`config.mk`:
```
export PLATFORM = asap7
export DESIGN_NAME = baud_controller
export DESIGN_NICKNAME = d
export VERILOG_FILES = /design/src/rtl/baud_pkg.sv /design/src/rtl/baud_controller_rom.sv /design/src/rtl/baud_controller.sv
export SDC_FILE = /design/constraint.sdc
export NUM_CORES = 1
export LEC_CHECK = 0
export ABC_AREA = 1
export BUFFER_PORTS_ARGS = -buffer_cell BUFx3_ASAP7_75t_R
export CAP_MARGIN = 20
export CORE_AREA = 1 1 9.1 9.3
export CORNER = WC
export DETAILED_ROUTE_END_ITERATION = 7
export DIE_AREA = 0 0 10.1 10.3
export GPL_ROUTABILITY_DRIVEN = 0
export HOLD_SLACK_MARGIN = 10.0
export MAX_ROUTING_LAYER = M5
export SYNTH_ARGS = -nofsm -noshare
export SYNTH_HDL_FRONTEND = slang
export SYNTH_HIERARCHICAL = 1
export SYNTH_MINIMUM_KEEP_SIZE = 0
export SYNTH_SLANG_ARGS = --single-unit
```
`constraint.sdc`:
```
# times in ps, capacitances in fF
create_clock -name clk -period 620 [get_ports clk]
set_input_delay 124 -clock clk [delete_from_list [all_inputs] [get_ports clk]]
set_output_delay 124 -clock clk [all_outputs]
set_load 0.5 [all_outputs]
```
`src/rtl/baud_pkg.sv`:
```
// ============================================================================
//  Module      : baud_pkg
//  Description : Baud rate table and divisor helpers for baud_controller.
//  Revision    : 1.0  initial release
// ============================================================================
`default_nettype none

package baud_pkg;

  localparam int unsigned BAUD_CLK_HZ_DEFAULT = 100_000_000;
  localparam int unsigned BAUD_OS_DEFAULT     = 16;

  localparam int unsigned BAUD_RATES [8] = '{
    300, 1200, 4800, 9600, 19200, 38400, 57600, 115200
  };

  // Rounded divisor: (clk + os*baud/2) / (os*baud), done in 64 bits.
  function automatic int unsigned baud_divisor(input int unsigned clk_hz,
                                               input int unsigned os,
                                               input logic [2:0]  sel);
    longint unsigned den;
    den = 64'(os) * 64'(BAUD_RATES[sel]);
    return 32'((64'(clk_hz) + den / 2) / den);
  endfunction

  function automatic int unsigned baud_max_divisor(input int unsigned clk_hz,
                                                   input int unsigned os);
    int unsigned m;
    m = 0;
    for (int i = 0; i < 8; i++) begin
      if (baud_divisor(clk_hz, os, 3'(i)) > m) m = baud_divisor(clk_hz, os, 3'(i));
    end
    return m;
  endfunction

  localparam int unsigned BAUD_MAX_DIVISOR =
    baud_max_divisor(BAUD_CLK_HZ_DEFAULT, BAUD_OS_DEFAULT);

endpackage

`default_nettype wire

```
`src/rtl/baud_controller_rom.sv`:
```
// ============================================================================
//  Module      : baud_divisor_rom
//  Description : Constant lookup of baud code to divisor-minus-one.
//  Revision    : 1.0  initial release
// ============================================================================
`default_nettype none

module baud_divisor_rom
  import baud_pkg::*;
#(
  parameter int unsigned CLK_FREQ_HZ = BAUD_CLK_HZ_DEFAULT,
  parameter int unsigned OVERSAMPLE  = BAUD_OS_DEFAULT,
  parameter int unsigned CNT_W       = 16
) (
  input  logic [2:0]       i_sel,
  output logic [CNT_W-1:0] o_div_m1
);

  logic [CNT_W-1:0] w_rom [8];

  for (genvar g = 0; g < 8; g++) begin : g_rom
    assign w_rom[g] = CNT_W'(baud_divisor(CLK_FREQ_HZ, OVERSAMPLE, 3'(g)) - 1);
  end

  assign o_div_m1 = w_rom[i_sel];

endmodule

`default_nettype wire

```
`src/rtl/baud_controller.sv`:
```
// ============================================================================
//  Module      : baud_controller
//  Description : UART oversample strobe generator; optional bit tick output
//                enabled by defining BAUD_BIT_TICK_EN.
//  Revision    : 1.0  initial release
// ============================================================================
`default_nettype none

module baud_controller
  import baud_pkg::*;
#(
  parameter int unsigned CLK_FREQ_HZ = BAUD_CLK_HZ_DEFAULT,
  parameter int unsigned OVERSAMPLE  = BAUD_OS_DEFAULT,
  parameter int unsigned CNT_W       = 16
) (
  input  logic       clk,
  input  logic       reset,
  input  logic [2:0] baud_select,
  output logic       sample_ENABLE
`ifdef BAUD_BIT_TICK_EN
  ,
  output logic       bit_ENABLE
`endif
);

  if (64'(baud_max_divisor(CLK_FREQ_HZ, OVERSAMPLE)) > (64'd1 << CNT_W)) begin : g_cnt_w_check
    $error("baud_controller: CNT_W too narrow for the largest divisor");
  end

  // Declaration values give the zero power-up state when reset is never used.
  logic [CNT_W-1:0] r_cnt    = '0;
  logic [2:0]       r_sel_q  = '0;
  logic             r_sample = 1'b0;

  logic [CNT_W-1:0] w_div_m1;
  logic             w_sel_change;
  logic             w_wrap;

  baud_divisor_rom #(
    .CLK_FREQ_HZ (CLK_FREQ_HZ),
    .OVERSAMPLE  (OVERSAMPLE),
    .CNT_W       (CNT_W)
  ) u_rom (
    .i_sel    (r_sel_q),
    .o_div_m1 (w_div_m1)
  );

  assign w_sel_change = (baud_select != r_sel_q);
  assign w_wrap       = (r_cnt == w_div_m1);

  // A selection change wins over a wrap landing on the same edge.
  always_ff @(posedge clk or posedge reset) begin
    if (reset) begin
      r_cnt    <= '0;
      r_sel_q  <= '0;
      r_sample <= 1'b0;
    end else begin
      r_sel_q <= baud_select;
      if (w_sel_change) begin
        r_cnt    <= '0;
        r_sample <= 1'b0;
      end else if (w_wrap) begin
        r_cnt    <= '0;
        r_sample <= 1'b1;
      end else begin
        r_cnt    <= r_cnt + CNT_W'(1);
        r_sample <= 1'b0;
      end
    end
  end

  assign sample_ENABLE = r_sample;

`ifdef BAUD_BIT_TICK_EN
  localparam logic [3:0] c_tick_last = 4'(OVERSAMPLE - 1);

  logic [3:0] r_tick_cnt = '0;
  logic       r_bit      = 1'b0;

  always_ff @(posedge clk or posedge reset) begin
    if (reset) begin
      r_tick_cnt <= '0;
      r_bit      <= 1'b0;
    end else if (w_sel_change) begin
      r_tick_cnt <= '0;
      r_bit      <= 1'b0;
    end else if (w_wrap) begin
      r_bit      <= (r_tick_cnt == c_tick_last);
      r_tick_cnt <= (r_tick_cnt == c_tick_last) ? 4'd0 : r_tick_cnt + 4'd1;
    end else begin
      r_bit <= 1'b0;
    end
  end

  assign bit_ENABLE = r_bit;
`endif

endmodule

`default_nettype wire

```
==> impl_table.tex, run 1 <==
\begin{tabular}{lr}
\hline
Metric & Value \\
\hline
\multicolumn{2}{l}{\textbf{CTS}} \\
TritonCTS clock tree & built \\
CTS Sinks & 20 \\
Max Root-Sink Buffers & 2 \\
CTS Root Cell & BUFx2 \\
Insertion delay to the later sink of the worst-skew pair & 73 ps \\
Post-CTS sizing & 0 \\
Hold buffers post-CTS & 0 \\
Number of levels in the clock H-tree & 1 \\
Post-CTS setup-driven buffer insertion count & 0 \\
Number of clock buffers inserted by TritonCTS & 3 \\
Register clock-pin slew on the reported worst setup and hold paths & 60 ps \\
\multicolumn{2}{l}{\textbf{Final layout}} \\
Final instance area & 27.7 um2 \\
Final nets & 213 \\
Area added between synthesis and finish & 10.1\% \\
Proportion of layout cells with a drive suffix above 1 & 30.0\% \\
Highest-count cells in the layout ignoring fill and taps & XOR2x2, NAND2x1, INVx1, NOR2x1 \\
Antenna Diode Count & 0 \\
Final cell count without fillers & 267 \\
\multicolumn{2}{l}{\textbf{Setup path}} \\
Critical path required time & 665 ps \\
Critical path endpoint category & flop \\
Startpoint kind of the worst setup timing path & flop \\
Worst Setup Path Type & reg -> reg \\
Arrival @ worst endpoint & 584 ps \\
Highest net fanout along the worst path & 16 \\
\multicolumn{2}{l}{\textbf{Routing}} \\
M3 wirelength from detailed routing & 185 um \\
Via-to-Cell Ratio & 5.01 \\
Routed length on M2 & 139 um \\
Number of DRC violations after detailed routing & 0 \\
Detailed-router iteration count before antenna repair & 3 \\
Count of vias placed by the detailed router & 1337 \\
Routed M4 length & 8 um \\
Initial drt markers & 36 \\
Top Layer Used & M5 \\
Remaining antenna violation count & 0 \\
Detailed-route wire length & 344 um \\
Post-DR wirelength/cell & 1.29 um \\
\multicolumn{2}{l}{\textbf{STA}} \\
Final setup vio count & 0 \\
Final hold violation count & 0 \\
Timing-limited maximum frequency & 1860 MHz \\
Actual slew at the worst max-slew pin & 154 ps \\
Slew Viols, Final & 0 \\
Final setup slack of the worst path & 81.5 ps \\
Period utilization & 86.9\% \\
Setup clock skew after layout & 7.58 ps \\
Remaining max-slew budget at the tightest pin & 51.9\% \\
Minimum clock period & 539 ps \\
Hold slack final & 42.5 ps \\
Setup repair after global routing missed its margin & no \\
Final total negative setup slack & 0 ps \\
\multicolumn{2}{l}{\textbf{Global route}} \\
Maximum number of pins on one net before global-route repair & 21 \\
First-pass GRT wire length & 599 um \\
Via count of the first global-routing pass & 1333 \\
Overall global routing resource usage & 5.87\% \\
Total gr overflow & 0 \\
\multicolumn{2}{l}{\textbf{Placed design}} \\
Number of cells in the design after placement & 263 \\
Worst-case setup slack after placement & 89.6 ps \\
Total of buffers placed on input and output ports & 5 \\
Area post-placement & 27.4 um2 \\
DP HPWL & 286 um \\
\multicolumn{2}{l}{\textbf{Floorplan}} \\
Die H & 10.3 um \\
IO Count & 6 \\
Placement row count & 30 \\
Initial core utilization & 38.5\% \\
Die Footprint & 104 um2 \\
Core region area & 65.2 um2 \\
Die W & 10.1 um \\
\multicolumn{2}{l}{\textbf{Synth}} \\
Cell variety after synth & 24 \\
Netlist Area Pre-Place & 25.1 um2 \\
Mapped Avg Cell Area & 0.139 um2 \\
Top area cells in the synthesized netlist & DFFASRHQNx1, XOR2x2, NAND2x1, NOR2x1, NOR2x2 \\
Cell taking the most area after synthesis & DFFASRHQNx1 \\
Cells after synthesis & 181 \\
Area fraction of the dominant cell type after synthesis & 30.2\% \\
Sequential-to-total area share from yosys stat & 30.2\% \\
Number of storage elements in the synthesis netlist & 20 \\
Number of warnings issued by yosys & 33 \\
\multicolumn{2}{l}{\textbf{Flow run}} \\
Max cap viols & 0 \\
\multicolumn{2}{l}{\textbf{Power and ir drop}} \\
Clk pwr share & 30.8\% \\
Cell Pwr Density & 1760 nW/um2 \\
Switching component of the power & 0.0196 mW \\
Max rail drop VDD & 0.600 mV \\
Relative contribution of combinational cells to total power & 31.9\% \\
Leakage power & 242 nW \\
Part of the total power dissipated in sequential elements & 37.3\% \\
Switching Fraction & 40.4\% \\
Cell internal power dissipation & 0.0288 mW \\
\multicolumn{2}{l}{\textbf{Run status}} \\
Run status & finished clean \\
\multicolumn{2}{l}{\textbf{Min path}} \\
Kind of path behind the tightest hold check & in -> reg \\
\hline
\end{tabular}
[final timing paths]
path	startpoint	to	slack (ps)	depth (start not counted)
worst max-delay path	r_sel_q[1]	r_cnt[0]	81	10
worst min-delay path	baud_select[1]	r_sel_q[1]	43	1
worst max register to register	r_sel_q[1]	r_cnt[0]	81	10
worst min register to register	r_cnt[10]	r_cnt[10]	131	3
max in group asynchronous	reset	r_cnt[9]	487	3
min in group asynchronous	reset	r_cnt[2]	93	3
[state kept, by name (all words and copies together), names as in the netlist]
name and flops:
r_sel_q 3, sample_ENABLE 1, r_cnt 16
[Yosys cell counts, drive strengths merged]
library cell,number
AND2,6
AND3,4
AND4,1
AO21,2
BUF,7
DFFASRHQN,20
INV,24
NAND2,29
NAND3,4
NOR2,35
NOR3,4
OAI21,6
OR2,1
OR3,1
TIEHI,1
TIELO,1
XNOR2,4
XOR2,31
[power by group through the flow]
stage | Combinational [mW] | Clock, mW | Sequential (mW)
6_report | 0.0155 | 0.0150 | 0.0182
5_1_grt | 0.0165 | 0.0163 | 0.0182
4_1_cts | 0.0157 | 0.0154 | 0.0182
3_5_place_dp | 0.0157 | 0 | 0.0188
3_3_place_gp | 0.0156 | 0 | 0.0188
2_1_floorplan | 0.0155 | 0 | 0.0187
[logic make-up after synthesis]
logic type / count (synthesis) / synth area share [%]
compound gates: 8 / 3.48
xor+xnor: 35 / 22.6
buf+inv: 31 / 8.65
flops: 20 / 30.2
other cells: 2 / 0.348
simple gates: 85 / 34.8
[area by class of cell]
cell class,instances,area [um2]
Clock inverter,1,0.0729
Timing Repair Buffer,8,0.700
Fill cell,355,37.5
Inverter,24,1.05
Tap cell,60,1.75
Tie cell,23,1.01
Multi-Input combinational cell,128,15.3
Clock buffer,3,0.219
Sequential cell,20,7.58
[layer usage]
layer / vias to the layer above / track usage, %
M1: 554 / -
M2: 748 / 9.82
M3: 27 / 9.63
M4: 8 / 0.557
M5: 0 / 1.75
M6: 0 / -
M7: - / -
[critical path, cell delays in order, from the launching register on]
cell and delay, ps:
DFFASRHQNx1 108, INVx1 84, XNOR2x1 65, NOR2x1 30
XOR2x2 48, NAND2x1 23, NOR2x1 21, NAND2x1 20
OAI21x1 15, BUFx5 63, NOR2x1 25
[per-stage QoR]
stage	power, mW	utilization, %
after floorplan	0.0341	-
after global placement	0.0344	42.0
after detailed placement	0.0344	42.0
after CTS	0.0492	42.4
after global routing	0.0510	42.4
final	0.0487	42.4
Power figures use the tool's default switching activity.
==> run 2, diff against run 1 <==
--- a/config.mk
+++ b/config.mk
@@ -15,6 +15,7 @@
 export GPL_ROUTABILITY_DRIVEN = 0
 export HOLD_SLACK_MARGIN = 10.0
 export MAX_ROUTING_LAYER = M5
+export PLACE_DENSITY_LB_ADDON = 0.08
 export SYNTH_ARGS = -nofsm -noshare
 export SYNTH_HDL_FRONTEND = slang
 export SYNTH_HIERARCHICAL = 1
==> impl_table.tex, run 2 (synthesis results as in run 1) <==
\begin{tabular}{lr}
\hline
Metric & Value \\
\hline
\multicolumn{2}{l}{\textbf{Routing}} \\
Count of vias placed by the detailed router & 1375 (+2.8\%) \\
Remaining antenna violation count & 0 (unchanged) \\
Via-to-Cell Ratio & 5.19 (+3.6\%) \\
Number of DRC violations after detailed routing & 0 (unchanged) \\
Detailed-route wire length & 376 um (+9.3\%) \\
Detailed-router iteration count before antenna repair & 3 (unchanged) \\
Post-DR wirelength/cell & 1.42 um (+10\%) \\
Initial drt markers & 18 (-50\%) \\
\multicolumn{2}{l}{\textbf{Setup path}} \\
Critical path endpoint category & flop \\
Critical path required time & 664 ps (-2 ps) \\
Arrival @ worst endpoint & 610 ps (+26 ps) \\
Worst Setup Path Type & reg -> reg \\
Worst reg-to-reg path cell count & 10 (unchanged) \\
Worst r2r dst & r\_cnt[14] \\
Max incr delay on CP & 108 ps (about the same) \\
Cells along the critical path & INVx1 > XOR2x1 > XOR2x1 > XOR2x1 > NAND2x1 > NOR2x1 > NAND2x1 > OAI21x1 > BUFx5 > NOR2x1 \\
Startpoint kind of the worst setup timing path & flop \\
Setup slack on the worst flop-to-flop path & 54 ps (-28 ps) \\
Origin of the critical flop-to-flop path & r\_sel\_q[2] \\
Top cell by count, worst path & XOR2x1 \\
Worst path slowest cell & DFFASRHQNx1 \\
Highest net fanout along the worst path & 16 (unchanged) \\
\multicolumn{2}{l}{\textbf{CTS}} \\
TritonCTS clock tree & built \\
Register clock-pin slew on the reported worst setup and hold paths & 55 ps (-5 ps) \\
Insertion delay to the later sink of the worst-skew pair & 69 ps (-3 ps) \\
Number of clock buffers inserted by TritonCTS & 3 (unchanged) \\
Hold buffers post-CTS & 0 (unchanged) \\
CTS Sinks & 20 (unchanged) \\
Number of levels in the clock H-tree & 1 (unchanged) \\
Post-CTS sizing & 0 (unchanged) \\
Post-CTS setup-driven buffer insertion count & 0 (unchanged) \\
CTS Root Cell & BUFx2 \\
Max Root-Sink Buffers & 2 (unchanged) \\
\multicolumn{2}{l}{\textbf{Global route}} \\
First-pass GRT wire length & 624 um (+4.2\%) \\
Maximum number of pins on one net before global-route repair & 17 (-19\%) \\
Total gr overflow & 0 (unchanged) \\
Overall global routing resource usage & 6.20\% (+0.32 points) \\
Via count of the first global-routing pass & 1317 (-1.2\%) \\
\multicolumn{2}{l}{\textbf{STA}} \\
Period utilization & 91.3\% (+4.5 points) \\
Slew Viols, Final & 0 (unchanged) \\
Actual slew at the worst max-slew pin & 173 ps (+18.6 ps) \\
Timing-limited maximum frequency & 1770 MHz (-4.9\%) \\
Hold slack final & 45.2 ps (+2.65 ps) \\
Remaining max-slew budget at the tightest pin & 46.1\% (-5.8 points) \\
Final total negative setup slack & 0 ps (unchanged) \\
Setup repair after global routing missed its margin & no \\
Final setup vio count & 0 (unchanged) \\
Setup clock skew after layout & 5.68 ps (-1.90 ps) \\
Final hold violation count & 0 (unchanged) \\
Minimum clock period & 566 ps (+27.7 ps) \\
\multicolumn{2}{l}{\textbf{Min path}} \\
Worst hold stages & 1 (unchanged) \\
Worst min-delay path startpoint & baud\_select[1] \\
Kind of path behind the tightest hold check & in -> reg \\
Min-Delay Endpoint & r\_sel\_q[1] \\
\multicolumn{2}{l}{\textbf{Final layout}} \\
Proportion of layout cells with a drive suffix above 1 & 29.3\% (-0.68 points) \\
Highest-count cells in the layout ignoring fill and taps & XOR2x2, NAND2x1, INVx1, NOR2x1 \\
Number of flip-flops under the largest register name & 16 (unchanged) \\
Final nets & 212 (-0.47\%) \\
Area added between synthesis and finish & 9.52\% \\
Antenna Diode Count & 0 (unchanged) \\
FILL cells & 329 (-7.3\%) \\
Register bank with the most flops & r\_cnt \\
Final cell count without fillers & 265 (-0.75\%) \\
\multicolumn{2}{l}{\textbf{Power and ir drop}} \\
Leakage power & 240 nW (-0.83\%) \\
Max rail drop VDD & 0.584 mV (-2.7\%) \\
Cell internal power dissipation & 0.0282 mW (-2.1\%) \\
Part of the total power dissipated in sequential elements & 38.5\% (+1.2 points) \\
Switching component of the power & 0.0187 mW (-4.9\%) \\
Relative contribution of combinational cells to total power & 33.1\% (+1.2 points) \\
Switching Fraction & 39.7\% (-0.68 points) \\
Cell Pwr Density & 1710 nW/um2 (-2.7\%) \\
Clk pwr share & 28.3\% (-2.5 points) \\
\multicolumn{2}{l}{\textbf{Placed design}} \\
DP HPWL & 302 um (+5.5\%) \\
Number of cells in the design after placement & 262 (-0.38\%) \\
Total of buffers placed on input and output ports & 5 (unchanged) \\
\multicolumn{2}{l}{\textbf{Floorplan}} \\
IO Count & 6 (unchanged) \\
Core region area & 65.2 um2 (unchanged) \\
Die Footprint & 104 um2 (unchanged) \\
Die H & 10.3 um (unchanged) \\
Placement row count & 30 (unchanged) \\
Die W & 10.1 um (unchanged) \\
Initial core utilization & 38.5\% (unchanged) \\
\multicolumn{2}{l}{\textbf{Flow run}} \\
Max cap viols & 0 (unchanged) \\
\multicolumn{2}{l}{\textbf{Run status}} \\
Run status & finished clean \\
\hline
\end{tabular}
==> run 2: routing by layer <==
layer | wire length [um] | vias to the layer above | GRT usage, %
M4 | 9 | 8 | 0.995
M2 | 171 | 786 | 11.6
M3 | 186 | 27 | 9.19
M6 | 0 | 0 | -
M7 | 0 | - | -
M1 | - | 554 | -
M5 | 8 | 0 | 1.39
==> run 2: how the worst max path moves through the flow <==
stage,from,endpoint,depth (start not counted),slack [ps]
final,r_sel_q[2],r_cnt[14],10,54
after global routing,r_sel_q[2],r_cnt[0],10,28
after floorplan,r_sel_q[2],r_cnt[13],11,124
after global placement,r_sel_q[2],r_cnt[0],10,69
after CTS,r_sel_q[2],r_cnt[14],10,52
after detailed placement,r_sel_q[2],r_cnt[0],10,58
==> run 2: critical path: cells and delay by family, from the launching register on <==
kind	cells	cell delay, ps
AO/OA/AOI/OAI	1	16
XOR/XNOR	3	153
buffers and inverters	2	156
flip-flops	1	108
AND/OR/NAND/NOR	4	100
==> run 2: area by class of cell <==
class                           count  area [um2]  area share (%)
Clock buffer                        3       0.219           0.795
Inverter                           24        1.05            3.82
Multi-Input combinational cell    128        15.3            55.5
Sequential cell                    20        7.58            27.6
Tap cell                           60        1.75            6.36
Tie cell                           23        1.01            3.66
Timing Repair Buffer                7       0.627            2.28
==> run 2: power by group through the flow <==
| stage | combinational, mW | clock, mW | sequential [mW] |
|---|---|---|---|
| 3_3_place_gp | 0.0156 | 0 | 0.0188 |
| 3_5_place_dp | 0.0157 | 0 | 0.0188 |
| 4_1_cts | 0.0157 | 0.0137 | 0.0182 |
| 2_1_floorplan | 0.0155 | 0 | 0.0187 |
| 6_report | 0.0156 | 0.0133 | 0.0182 |
| 5_1_grt | 0.0164 | 0.0146 | 0.0182 |
==> run 2: through the flow <==
stage	power, mW	area [um2]	util [%]	setup WS [ps]
after floorplan	0.0341	26.0	-	124
after global placement	0.0344	27.3	41.9	69.1
after detailed placement	0.0345	27.3	41.9	57.8
after CTS	0.0476	27.5	42.2	51.9
after global routing	0.0493	27.5	42.2	28.4
final	0.0471	27.5	42.2	53.8
==> run 3, diff against run 2 <==
--- a/config.mk
+++ b/config.mk
@@ -8,10 +8,10 @@
 export ABC_AREA = 1
 export BUFFER_PORTS_ARGS = -buffer_cell BUFx3_ASAP7_75t_R
 export CAP_MARGIN = 20
-export CORE_AREA = 1 1 9.1 9.3
+export CORE_AREA = 1.5 1.5 9.6 9.8
 export CORNER = WC
 export DETAILED_ROUTE_END_ITERATION = 7
-export DIE_AREA = 0 0 10.1 10.3
+export DIE_AREA = 0 0 11.1 11.3
 export GPL_ROUTABILITY_DRIVEN = 0
 export HOLD_SLACK_MARGIN = 10.0
 export MAX_ROUTING_LAYER = M5
==> constraint.sdc (replaced) <==
# times in ps, capacitances in fF
create_clock -name clk -period 470 [get_ports clk]
set_input_delay 47 -clock clk [delete_from_list [all_inputs] [get_ports clk]]
set_output_delay 47 -clock clk [all_outputs]
set_load 0.5 [all_outputs]
==> impl_table.tex, run 3 (synthesis results as in run 1) <==
\begin{tabular}{lr}
\hline
Metric & Value \\
\hline
\multicolumn{2}{l}{\textbf{Run status}} \\
Run status & complete, but fails checks \\
Violated checks & setup timing \\
\multicolumn{2}{l}{\textbf{Floorplan}} \\
Placement row count & 30 (unchanged) \\
IO Count & 6 (unchanged) \\
Die W & 11.1 um (+9.9\%) \\
Die H & 11.3 um (+9.7\%) \\
Initial core utilization & 38.5\% (unchanged) \\
Die Footprint & 125 um2 (+21\%) \\
Core region area & 65.2 um2 (unchanged) \\
\multicolumn{2}{l}{\textbf{Min path}} \\
Kind of path behind the tightest hold check & in -> reg \\
Worst hold stages & 3 (+2) \\
Worst min-delay path startpoint & baud\_select[0] \\
Min-Delay Endpoint & r\_sel\_q[0] \\
\multicolumn{2}{l}{\textbf{Setup path}} \\
Setup slack on the worst flop-to-flop path & -1 ps (-55 ps) \\
Critical path endpoint category & flop \\
Worst reg-to-reg path cell count & 11 (+1) \\
Startpoint kind of the worst setup timing path & flop \\
Origin of the critical flop-to-flop path & r\_sel\_q[2] \\
Critical path required time & 513 ps (-150 ps) \\
Worst r2r dst & r\_cnt[12] \\
Highest net fanout along the worst path & 7 (-9) \\
Worst Setup Path Type & reg -> reg \\
Arrival @ worst endpoint & 514 ps (-95 ps) \\
\multicolumn{2}{l}{\textbf{STA}} \\
Slew Viols, Final & 0 (unchanged) \\
Remaining max-slew budget at the tightest pin & 42.9\% (-3.2 points) \\
Timing-limited maximum frequency & 2120 MHz (+20\%) \\
Final total negative setup slack & -2.81 ps (-2.81 ps) \\
Final hold violation count & 0 (unchanged) \\
Minimum clock period & 471 ps (-94.8 ps) \\
Final setup slack of the worst path & -1.41 ps (-55.2 ps) \\
Final setup vio count & 2 (+2) \\
Period utilization & 100\% (+9.0 points) \\
Actual slew at the worst max-slew pin & 183 ps (+10.1 ps) \\
Setup repair after global routing missed its margin & yes \\
Setup clock skew after layout & 8.03 ps (+2.35 ps) \\
\multicolumn{2}{l}{\textbf{Power and ir drop}} \\
Cell Pwr Density & 2220 nW/um2 (+30\%) \\
Max rail drop VDD & 0.725 mV (+24\%) \\
Leakage power & 270 nW (+12\%) \\
\multicolumn{2}{l}{\textbf{Routing}} \\
Detailed-router iteration count before antenna repair & 2 (-1) \\
Count of vias placed by the detailed router & 1410 (+2.5\%) \\
Remaining antenna violation count & 0 (unchanged) \\
Via-to-Cell Ratio & 4.93 (-5.0\%) \\
Number of DRC violations after detailed routing & 0 (unchanged) \\
Initial drt markers & 11 (-7) \\
Detailed-route wire length & 384 um (+2.1\%) \\
Post-DR wirelength/cell & 1.34 um (-5.4\%) \\
\multicolumn{2}{l}{\textbf{Placed design}} \\
Total of buffers placed on input and output ports & 5 (unchanged) \\
DP HPWL & 318 um (+5.3\%) \\
Area post-placement & 28.1 um2 (+3.0\%) \\
Worst-case setup slack after placement & -2.65 ps (-60.4 ps) \\
\multicolumn{2}{l}{\textbf{CTS}} \\
CTS Root Cell & BUFx2 \\
Register clock-pin slew on the reported worst setup and hold paths & 57 ps (+2 ps) \\
Insertion delay to the later sink of the worst-skew pair & 70 ps (about the same) \\
Max Root-Sink Buffers & 2 (unchanged) \\
CTS Sinks & 20 (unchanged) \\
Number of levels in the clock H-tree & 1 (unchanged) \\
TritonCTS clock tree & built \\
Number of clock buffers inserted by TritonCTS & 3 (unchanged) \\
\multicolumn{2}{l}{\textbf{Final layout}} \\
Proportion of layout cells with a drive suffix above 1 & 36.7\% (+7.5 points) \\
Antenna Diode Count & 0 (unchanged) \\
Final instance area & 29.4 um2 (+6.8\%) \\
Number of flip-flops under the largest register name & 16 (unchanged) \\
Register bank with the most flops & r\_cnt \\
Area added between synthesis and finish & 16.9\% \\
Core utilization of the finished layout & 45.1\% (+2.9 points) \\
Final nets & 233 (+9.9\%) \\
Highest-count cells in the layout ignoring fill and taps & XOR2x2, NAND2x1, NOR2x1, INVx1 \\
\multicolumn{2}{l}{\textbf{Flow run}} \\
Max cap viols & 0 (unchanged) \\
\multicolumn{2}{l}{\textbf{Global route}} \\
Total gr overflow & 0 (unchanged) \\
First-pass GRT wire length & 652 um (+4.5\%) \\
Via count of the first global-routing pass & 1403 (+6.5\%) \\
Overall global routing resource usage & 5.26\% (-0.94 points) \\
Maximum number of pins on one net before global-route repair & 14 (-3) \\
\hline
\end{tabular}
-- run 3: how the worst max path moves through the flow --
stage | start | to | slack [ps] | depth (start not counted)
2_1_floorplan | r_sel_q[2] | r_cnt[13] | -21 | 11
3_3_place_gp | r_sel_q[1] | r_cnt[14] | 2 | 11
3_5_place_dp | r_sel_q[2] | r_cnt[14] | -3 | 11
4_1_cts | r_sel_q[2] | r_cnt[12] | -4 | 10
5_1_grt | r_sel_q[1] | r_cnt[12] | -24 | 12
6_report | r_sel_q[2] | r_cnt[12] | -1 | 11
-- run 3: final cells by class --
| cell class | count | area [um2] |
|---|---|---|
| Tie cell | 23 | 1.01 |
| Clock buffer | 3 | 0.219 |
| Inverter | 24 | 1.08 |
| Timing Repair Buffer | 28 | 2.46 |
| Fill cell | 357 | 35.8 |
| Sequential cell | 20 | 7.58 |
| Tap cell | 60 | 1.75 |
| Multi-Input combinational cell | 128 | 15.3 |
-- run 3: layer usage --
metal,wire length [um],GRT usage (%)
M4,12,0.867
M7,0,-
M6,0,-
M3,189,7.90
M2,175,9.87
M5,7,0.879
-- run 3: worst max-delay path, cell delays in order, from the launching register on --
cell         delay [ps]
DFFASRHQNx1         105
INVx2                36
BUFx4f               41
NAND3x1              30
OAI21x1              22
XOR2x2               47
NAND2x1              24
NOR2x1               22
NAND2x1              20
OAI21x1              28
BUFx6f               46
NOR2x1               20
-- run 3: per-stage QoR --
stage                     instances  hold slack (ps)  total power, mW
after floorplan                 202             28.1           0.0449
after global placement          271             54.3           0.0467
after detailed placement        271             54.8           0.0467
after CTS                       285             10.4           0.0658
after global routing            286             16.0           0.0683
final                           286             20.6           0.0653
-- run 3: power by group --
group | switching (mW) | internal (mW) | total [mW]
sequential | 0.000616 | 0.0233 | 0.0239
combinational | 0.0125 | 0.0114 | 0.0241
clock | 0.0120 | 0.00519 | 0.0172
total | 0.0251 | 0.0399 | 0.0653
-- run 3: what timing repair did --
action | CTS | global route
endpoints found under the hold margin | 3 | 2
gates resized for setup | 4 | 1
pin swaps | 8 | 3
hold buffers | 6 | 1
setup endpoints to repair | 14 | 16
setup buffers | 5 | 0
